## config.mk

```make
export PLATFORM = asap7
export DESIGN_NAME = conv_8b_32b
export DESIGN_NICKNAME = d
export VERILOG_FILES = /design/src/rtl/conv_8b_32b.sv
export SDC_FILE = /design/constraint.sdc
export NUM_CORES = 1
export LEC_CHECK = 0
export ABC_AREA = 0
export CORE_AREA = 1 1 11.6 11.8
export CORNER = TC
export DETAILED_ROUTE_END_ITERATION = 8
export DIE_AREA = 0 0 12.6 12.8
export DONT_BUFFER_PORTS = 1
export GPL_TIMING_DRIVEN = 0
export SYNTH_ARGS = -nofsm -noshare
export SYNTH_HDL_FRONTEND = slang
export SYNTH_SLANG_ARGS = --single-unit
export TNS_END_PERCENT = 10
```

## constraint.sdc

```tcl
# times in ps, capacitances in fF
create_clock -name clk_4f -period 574 [get_ports clk_4f]
set_input_delay 57.4 -clock clk_4f [delete_from_list [all_inputs] [get_ports clk_4f]]
set_output_delay 57.4 -clock clk_4f [all_outputs]
set_load 2 [all_outputs]
```

## src/rtl/conv_8b_32b.sv

```systemverilog
// Byte-to-word packer: collects four consecutive valid bytes (MSB first) into a 32-bit word.
// It also provides a free-running divide-by-4 clock and flags discarded partial words.
module conv_8b_32b (
  input  logic        clk_4f,
  input  logic        reset,
  input  logic [7:0]  data_in,
  input  logic        valid_in,
  output logic [31:0] data_out,
  output logic        valid_out,
  output logic        clk_f,
  output logic        err_frag
);

  typedef enum logic {
    IDLE = 1'b0,
    FILL = 1'b1
  } state_t;

  state_t      state_q;
  logic [1:0]  bcnt_q;
  logic [1:0]  hcnt_q;
  logic [1:0]  dcnt_q;
  logic [23:0] sreg_q;
  logic [31:0] data_q;
  logic        valid_q;
  logic        err_q;
  logic        word_done_d;

  // The fourth byte bypasses the shift register and lands straight in the output word.
  assign word_done_d = (state_q == FILL) && valid_in && (bcnt_q == 2'd3);

  always_ff @(posedge clk_4f) begin
    if (reset) begin
      state_q <= IDLE;
      bcnt_q  <= 2'd0;
      hcnt_q  <= 2'd0;
      dcnt_q  <= 2'd0;
      sreg_q  <= 24'h0;
      data_q  <= 32'h0;
      valid_q <= 1'b0;
      err_q   <= 1'b0;
    end else begin
      dcnt_q <= dcnt_q + 2'd1;
      err_q  <= 1'b0;

      // A completion on the last hold cycle reloads the window, so valid_out never dips.
      if (word_done_d) begin
        data_q  <= {sreg_q, data_in};
        valid_q <= 1'b1;
        hcnt_q  <= 2'd3;
      end else if (hcnt_q != 2'd0) begin
        hcnt_q <= hcnt_q - 2'd1;
      end else begin
        valid_q <= 1'b0;
      end

      case (state_q)
        IDLE: begin
          if (valid_in) begin
            sreg_q[23:16] <= data_in;
            bcnt_q        <= 2'd1;
            state_q       <= FILL;
          end
        end
        FILL: begin
          if (!valid_in) begin
            bcnt_q  <= 2'd0;
            err_q   <= 1'b1;
            state_q <= IDLE;
          end else if (bcnt_q == 2'd3) begin
            bcnt_q  <= 2'd0;
            state_q <= IDLE;
          end else begin
            if (bcnt_q == 2'd1) begin
              sreg_q[15:8] <= data_in;
            end else begin
              sreg_q[7:0] <= data_in;
            end
            bcnt_q <= bcnt_q + 2'd1;
          end
        end
      endcase
    end
  end

  assign data_out  = data_q;
  assign valid_out = valid_q;
  assign clk_f     = dcnt_q[1];
  assign err_frag  = err_q;

endmodule
```

Word level (Yosys, flattened, before mapping). Cells that the tools add are included.

Bits in registers: 65. Input port bits: 11. Output and inout port bits: 35.

Add/sub/neg operators: 3. Equality and inequality tests: 4. Muxes and demuxes: 13. Bitwise gates (word level): 3. Reductions and logical operators: 8.

Operators by type and width (count): $mux W2 (5); $reduce_and A4 Y1 (2); $mux W1 (6); $add A2 B1 Y2 const B (2); $ne A2 B2 Y1 const B (2); $pmux W2 S2 (1); $reduce_bool A2 Y1 (2); $not A1 Y1 (3); $eq A2 B1 Y1 const B (1); $eq A2 B2 Y1 const B (1); $logic_and A1 B1 Y1 (2); $pmux W1 S2 (1); $reduce_and A2 Y1 (1); $reduce_or A2 Y1 (1); $sub A2 B1 Y2 const B (1).

Depth between registers and ports, before layout. Gate-level depths: netlist (run 1).

Depth in word-level cells: 4. Mapped depth: 5.

Worst setup path after synthesis (run 1). No wires, ideal clock.

Path type: register -> register. From: register state_q. To: register data_q[3] (netlist: data_out[3]). Setup time: 20.1 ps. Arrival: 198.0 ps. Slack: 355.8 ps. Cell stages (with the launch flop): 5. Buffers on the path: 1. Period minus slack after synthesis: 218.2 ps. Path through: DFFHQNx1 -> NOR3x2 -> NAND2x2 -> BUFx6f -> OA211x2.

Longest elaborated chain between the ends: 2.

RTL lines: start, declared (RTL line 19) `state_t state_q;`; start signal, assigned (RTL line 34) `state_q <= IDLE;`; start signal, assigned (RTL line 62) `state_q <= FILL;`; start signal, assigned (RTL line 69) `state_q <= IDLE;`; $logic_and A1 B1 Y1 (2 in a row) (RTL line 30) `assign word_done_d = (state_q == FILL) && valid_in && (bcnt_q == 2'd3);`; end signal, assigned (RTL line 48) `data_q <= {sreg_q, data_in};`; end, declared (RTL line 24) `logic [31:0] data_q;`.

No other way between the ends. A chain may end at the register's enable or synchronous reset.

Worst setup path in the final report (run 1).
From: register state_q. To: register data_q[6] (netlist: data_out[6]).

The elaborated chain is that of the path after synthesis.

==> results of run 1 <==
[power breakdown]
| part | internal, mW | total, mW | switching [mW] |
|---|---|---|---|
| registers | 0.137 | 0.139 | 0.00225 |
| clock network | 0.0836 | 0.135 | 0.0519 |
| logic | 0.00801 | 0.0183 | 0.0102 |
[flip-flops by register name, indices dropped and copies added, names as in the netlist]
signal and cells:
dcnt_q 2, sreg_q 24, state_q 1, data_out 32, hcnt_q 2, err_frag 1, valid_out 1, bcnt_q 2
[cell usage after synthesis, drive strengths merged]
| cell type | count |
|---|---|
| AOI21 | 3 |
| AO21 | 33 |
| BUF | 21 |
| OA211 | 56 |
| DFFHQN | 65 |
| NAND2 | 13 |
| INV | 67 |
| AND2 | 2 |
| NOR2 | 2 |
| OA21 | 1 |
| AND3 | 1 |
| NOR3 | 1 |
| OR2 | 1 |
| XOR2 | 1 |
| OR4 | 8 |
| OA31 | 1 |
| AND4 | 2 |
| OR3 | 10 |
[through the flow]
stage	hold WS, ps	utilization, %	cell area [µm²]	setup WS, ps	power, mW
3_3_place_gp	63.9	36.7	40.7	338	0.162
6_report	21.8	39.6	43.9	336	0.293
3_5_place_dp	65.0	36.7	40.7	339	0.162
4_1_cts	1.91	39.0	43.3	336	0.293
5_1_grt	14.5	39.6	43.9	327	0.300
2_1_floorplan	61.9	-	38.4	356	0.160
[worst max-delay path by stage]
stage / to / depth (start not counted) / slack (ps) / from
after global routing: data_out[3]$_SDFFE_PP0P_ / 4 / 327 / state_q$_SDFF_PP0_
after detailed placement: data_out[6]$_SDFFE_PP0P_ / 4 / 339 / state_q$_SDFF_PP0_
final: data_out[6]$_SDFFE_PP0P_ / 4 / 336 / state_q$_SDFF_PP0_
after global placement: data_out[6]$_SDFFE_PP0P_ / 4 / 338 / state_q$_SDFF_PP0_
after floorplan: data_out[3]$_SDFFE_PP0P_ / 4 / 356 / state_q$_SDFF_PP0_
after CTS: data_out[3]$_SDFFE_PP0P_ / 4 / 336 / state_q$_SDFF_PP0_
[critical path, cell delays in order (launching register included)]
cell and delay [ps]:
DFFHQNx1 85, NOR3x2 44, NAND2x2 37, BUFx6f 30, OA211x2 28
[what timing repair did]
action,4_1_cts,5_1_grt
endpoints found under the hold margin,0,18
resized for setup,0,0
hold buffers,0,9
[per-layer routing]
metal / vias up / global-route usage, % / wire (µm)
M7: - / 0 / 0
M6: 0 / 0 / 0
M5: 0 / 1.48 / 23
M4: 29 / 3.47 / 92
M3: 163 / 10.6 / 348
M2: 1367 / 13.4 / 330
M1: 1001 / - / -
[cell families (layout without fill, tap and decap cells)]
| group | Yosys count | in the layout | synth area share, % |
|---|---|---|---|
| AO/OA/AOI/OAI | 94 | 94 | 26.2 |
| buffers and inverters | 88 | 113 | 13.4 |
| flip-flops | 65 | 65 | 49.3 |
| AND/OR/NAND/NOR | 40 | 40 | 10.7 |
| XOR/XNOR | 1 | 1 | 0.417 |
[cell type report]
type	instances	area (µm²)
well taps	78	2.27
clock buffers	14	2.38
repair buffers	9	0.656
multi-input cells	135	14.3
plain buffers	21	2.16
flip-flops and latches	65	19.0
clock inverters	2	0.175
inverters	67	2.99
fillers	540	67.0
==> out/summary.log, run 1 <==
INFO  run_status     status=completed
INFO  critical_path  crit_path_start_kind=flip-flop
INFO  clocking       ctsHtreeMaxLevel=3
INFO  final_layout   drive_above_1_share=37.1%
INFO  grt            first_pass_grt_wire_length=1180µm
INFO  timing         timing_worst_slew_pin_value=69.5ps
INFO  timing         timing.final.crit_share=41.5%
INFO  clocking       cts.reportedPaths.clkPinSlew=35ps
INFO  final_layout   antenna_cells=0
INFO  synthesis      synth_top_cell_area_share=49.3%
INFO  routing        num_vias=2,560
INFO  floorplanning  fp-row-count=39
INFO  routing        drt-pass1-iter-count=2
INFO  synthesis      synth_sequential_area_ratio=49.3%
INFO  hold_path      hold_path.startpoint=reset
INFO  synthesis      library_cell_occupying_the_most_area_in_the_post_synthesis_netlist=DFFHQNx1
INFO  critical_path  worstPathArrival=290ps
INFO  routing        drtAntennaViolNets=0
INFO  timing         slew_viol_final=0
INFO  synthesis      synth_seq_cells=65
INFO  synthesis      syn-instance-count=288
INFO  clocking       number_of_setup_buffers_added_after_cts=0
INFO  synthesis      synth_cell_type_count=25
INFO  timing         maxSlewHeadroom=78.3%
INFO  floorplanning  die_area=161µm²
INFO  timing         rsz0062_at_grt=no
INFO  routing        drtIter0Drc=90
INFO  floorplanning  area_of_the_core=111µm²
INFO  grt            grtUsageTotal=5.86%
INFO  clocking       cts_buffers=9
INFO  power          power.density_cell_area=6670mW/mm²
INFO  grt            grt_pass1_vias=2,217
INFO  routing        drt_drc_violations_left=0
INFO  synthesis      cell_area_synth=38.4µm²
INFO  power          leakage=42.3nW
INFO  placement      numPortBuffers=0
INFO  timing         max_clock_freq=4200MHz
INFO  routing        route.final.wire_length=795µm
INFO  floorplanning  fp.dieW=12.6µm
INFO  critical_path  timing.critical_path.fanout_max=10
INFO  hold_path      min_path_cells=3
INFO  critical_path  worstRegToRegCells=4
INFO  power          vdd.ir_drop.worst=0.00284V
INFO  clocking       clk-insertion-delay-late=64ps
INFO  routing        vias_per_cell=6.55
INFO  timing         final_skew=5.58ps
INFO  critical_path  worstReg2RegEnd=data_out[6]$_SDFFE_PP0P_
INFO  critical_path  timing.critical_path.required=626ps
INFO  timing         hold_viol_final=0
INFO  run            max-cap-violations=0
INFO  timing         timing.final.crit_period=238ps
INFO  timing         setup_tns_final=0ps
INFO  synthesis      yosys_warnings=1
INFO  placement      detailedPlacementHpwl=549µm
INFO  timing         finalSetupViolations=0
INFO  floorplanning  io_pins=46
INFO  floorplanning  initial_utilization=34.7%
INFO  critical_path  timing.reg2reg.setup_slack=336ps
INFO  synthesis      yosys-top-cells-area=DFFHQNx1 49%, OA211x2 17%, AO21x1 7.5%, INVx1 7.4%, BUFx6f 3.0%
INFO  clocking       cts_root_buffer=BUFx2
INFO  final_layout   layout.nets=319
INFO  placement      placed_cells_incl_taps=366
INFO  clocking       num_clock_sinks=65
INFO  grt            grt_start_max_net_pins=13
INFO  final_layout   layout.cells.non_filler=391
INFO  hold_path      worstHoldEndpoint=hcnt_q[1]$_SDFFE_PP0P_
INFO  final_layout   flow.area_growth_from_synthesis=14.3%
INFO  critical_path  timing.setup.critical_path_class=flip-flop to flip-flop
INFO  hold_path      timing.hold.worst.class=input port to flip-flop
INFO  placement      finalWeightedCongestion=0.556
INFO  clocking       tritoncts=built
INFO  grt            aggregate_global_routing_overflow=0
INFO  synthesis      synthesis.area_per_instance=0.133µm²
INFO  critical_path  worst_setup_ep_type=flip-flop
INFO  floorplanning  dieHeight=12.8µm
INFO  clocking       clk_path_buf_depth=2
INFO  final_layout   layout_common_cells=65 x INVx1, 65 x DFFHQNx1, 56 x OA211x2
INFO  synthesis      syn-num-nets=299
INFO  critical_path  critical_path.reg2reg.startpoint=state_q$_SDFF_PP0_
INFO  routing        wl_per_cell=2.03µm
(Power assumes the default switching activity.)
==> run 2: changes to the inputs <==
==> constraint.sdc (replaced) <==
# times in ps, capacitances in fF
create_clock -name clk_4f -period 220 [get_ports clk_4f]
set_input_delay 22 -clock clk_4f [delete_from_list [all_inputs] [get_ports clk_4f]]
set_output_delay 22 -clock clk_4f [all_outputs]
set_load 2 [all_outputs]
==> run 2 against run 1 <==
Against the previous run: routed wire length is 0.63% higher; highest routed layer unchanged; sequential share of layout area fell by 0.91 points; via count is 1.2% higher; sequential cell count did not move; utilization increased by 0.95 points; die area unchanged.
==> out/summary.log, run 2 (synthesis gave the netlist of run 1 again) <==
INFO  final_layout   drive_above_1_share=40.5%
INFO  power          power.density_cell_area=17,100mW/mm²
INFO  hold_path      worstHoldEndpoint=hcnt_q[0]$_SDFFE_PP0P_
INFO  grt            first_pass_grt_wire_length=1220µm
INFO  grt            grt_start_max_net_pins=13
INFO  clocking       tritoncts=built
INFO  floorplanning  area_of_the_core=111µm²
INFO  critical_path  timing.setup.critical_path_class=flip-flop to flip-flop
INFO  clocking       clk_path_buf_depth=2
INFO  floorplanning  io_pins=46
INFO  grt            grt_pass1_vias=2,333
INFO  final_layout   flow.area_growth_from_synthesis=17.0%
INFO  timing         timing.final.crit_share=98.3%
INFO  routing        drt-pass1-iter-count=4
INFO  floorplanning  die_area=161µm²
INFO  clocking       cts.reportedPaths.clkPinSlew=36ps
INFO  clocking       cts_buffers=9
INFO  clocking       ctsHtreeMaxLevel=3
INFO  routing        wl_m2=327µm
INFO  placement      detailedPlacementHpwl=549µm
INFO  timing         timing.final.crit_period=216ps
INFO  run_status     status=completed
INFO  floorplanning  fp.dieW=12.6µm
INFO  critical_path  worst_setup_ep_type=flip-flop
INFO  timing         setup_tns_final=0ps
INFO  timing         final_skew=5.23ps
INFO  timing         slew_viol_final=0
INFO  final_layout   antenna_cells=0
INFO  critical_path  critical_path.reg2reg.startpoint=bcnt_q[0]$_SDFFE_PP0P_
INFO  final_layout   layout.nets=332
INFO  run            max-cap-violations=0
INFO  routing        wl_per_cell=1.98µm
INFO  routing        drtIter0Drc=68
INFO  timing         finalSetupViolations=0
INFO  final_layout   largest_register_ff_count=32
INFO  critical_path  worstReg2RegEnd=data_out[5]$_SDFFE_PP0P_
INFO  floorplanning  fp-row-count=39
INFO  timing         hold_viol_final=0
INFO  floorplanning  initial_utilization=34.7%
INFO  critical_path  timing.critical_path.required=271ps
INFO  hold_path      min_path_cells=4
INFO  timing         timing_worst_slew_pin_value=58.2ps
INFO  routing        drtAntennaViolNets=0
INFO  final_layout   post-route-util=40.6%
INFO  routing        vias_per_cell=6.41
INFO  placement      numPortBuffers=0
INFO  clocking       num_clock_sinks=65
INFO  grt            aggregate_global_routing_overflow=0
INFO  hold_path      timing.hold.worst.class=input port to flip-flop
INFO  grt            grtUsageTotal=6.04%
INFO  final_layout   layout_common_cells=65 x INVx1, 62 x DFFHQNx1, 56 x OA211x2
INFO  critical_path  timing.reg2reg.setup_slack=4ps
INFO  clocking       cts_root_buffer=BUFx2
INFO  final_layout   num-fill-cells=544
INFO  routing        num_vias=2,591
INFO  routing        wl_m3=370µm
INFO  timing         maxSlewHeadroom=81.8%
INFO  critical_path  startpoint=bcnt_q[0]$_SDFFE_PP0P_
INFO  critical_path  worstPathArrival=267ps
INFO  power          vdd.ir_drop.worst=0.00741V
INFO  final_layout   layout.cells.most_common=INVx1
INFO  power          leakage=43.6nW
INFO  hold_path      hold_path.startpoint=reset
INFO  clocking       clk-insertion-delay-late=63ps
INFO  placement      finalWeightedCongestion=0.556
INFO  timing         rsz0062_at_grt=yes
INFO  critical_path  crit_path_start_kind=flip-flop
INFO  routing        drt_drc_violations_left=0
INFO  routing        dr_wl_m4=84µm
INFO  critical_path  timing.critical_path.fanout_max=10
INFO  timing         max_clock_freq=4620MHz
INFO  critical_path  worstRegToRegCells=4
INFO  floorplanning  dieHeight=12.8µm
INFO  routing        route.final.wire_length=800µm
INFO  power          fin_total_pwr=770µW
[run 2: per-layer routing]
| metal | vias up | GRT usage (%) | share of wire [%] |
|---|---|---|---|
| M7 | - | 0 | 0 |
| M6 | 0 | 0 | 0 |
| M5 | 0 | 1.17 | 2.1 |
| M4 | 30 | 3.04 | 11 |
| M3 | 158 | 11.3 | 46 |
| M2 | 1373 | 14.2 | 41 |
| M1 | 1030 | - | - |
[run 2: timing repair]
| item | CTS | global route |
|---|---|---|
| setup endpoints to repair | 37 | 41 |
| resized for setup | 3 | 1 |
| hold endpoints to repair | 46 | 0 |
| gates cloned | 0 | 1 |
| pin swaps | 2 | 6 |
| hold buffers | 20 | 0 |
| setup buffers | 1 | 0 |
[run 2: worst max-delay path by stage]
stage	cells past startpoint	slack (ps)	endpoint
finish	4	4	data_out[5]$_SDFFE_PP0P_
CTS	4	-1	sreg_q[8]$_SDFFE_PP0P_
detailed placement	4	-15	data_out[6]$_SDFFE_PP0P_
global placement	4	-16	data_out[6]$_SDFFE_PP0P_
floorplan	4	2	data_out[3]$_SDFFE_PP0P_
global route	4	-3	data_out[5]$_SDFFE_PP0P_
[run 2: where the power goes]
group          internal (mW)  switching (mW)  leakage (nW)
Clock                  0.218           0.135          3.58
Sequential             0.358         0.00592          14.5
Combinational         0.0233          0.0302          25.5
Total                  0.599           0.171          43.6
[run 2: final cells by class]
cell class                      count  area (µm²)  area share, %
Timing Repair Buffer               21        1.55           3.44
Sequential cell                    65        19.0           42.2
Buffer                             21        2.16           4.80
Inverter                           67        2.99           6.65
Multi-Input combinational cell    136        14.5           32.2
Clock buffer                       14        2.38           5.28
Tap cell                           78        2.27           5.06
Clock inverter                      2       0.175          0.389
[run 2: critical path, stage by stage (launching register included)]
cell and delay (ps):
DFFHQNx2 78, NOR3x2 38, NAND2x2 30, BUFx6f 27
OA211x2 28
[run 2: through the flow]
| step | instances | hold WS (ps) | worst slack, ps | area (µm²) |
|---|---|---|---|---|
| finish | 404 | 6.82 | 3.68 | 45.0 |
| global route | 404 | 2.85 | -2.75 | 45.0 |
| CTS | 403 | 5.16 | -1.30 | 44.9 |
| detailed placement | 366 | 41.9 | -15.3 | 40.7 |
| global placement | 366 | 41.9 | -16.1 | 40.7 |
| floorplan | 288 | 40.4 | 1.84 | 38.4 |
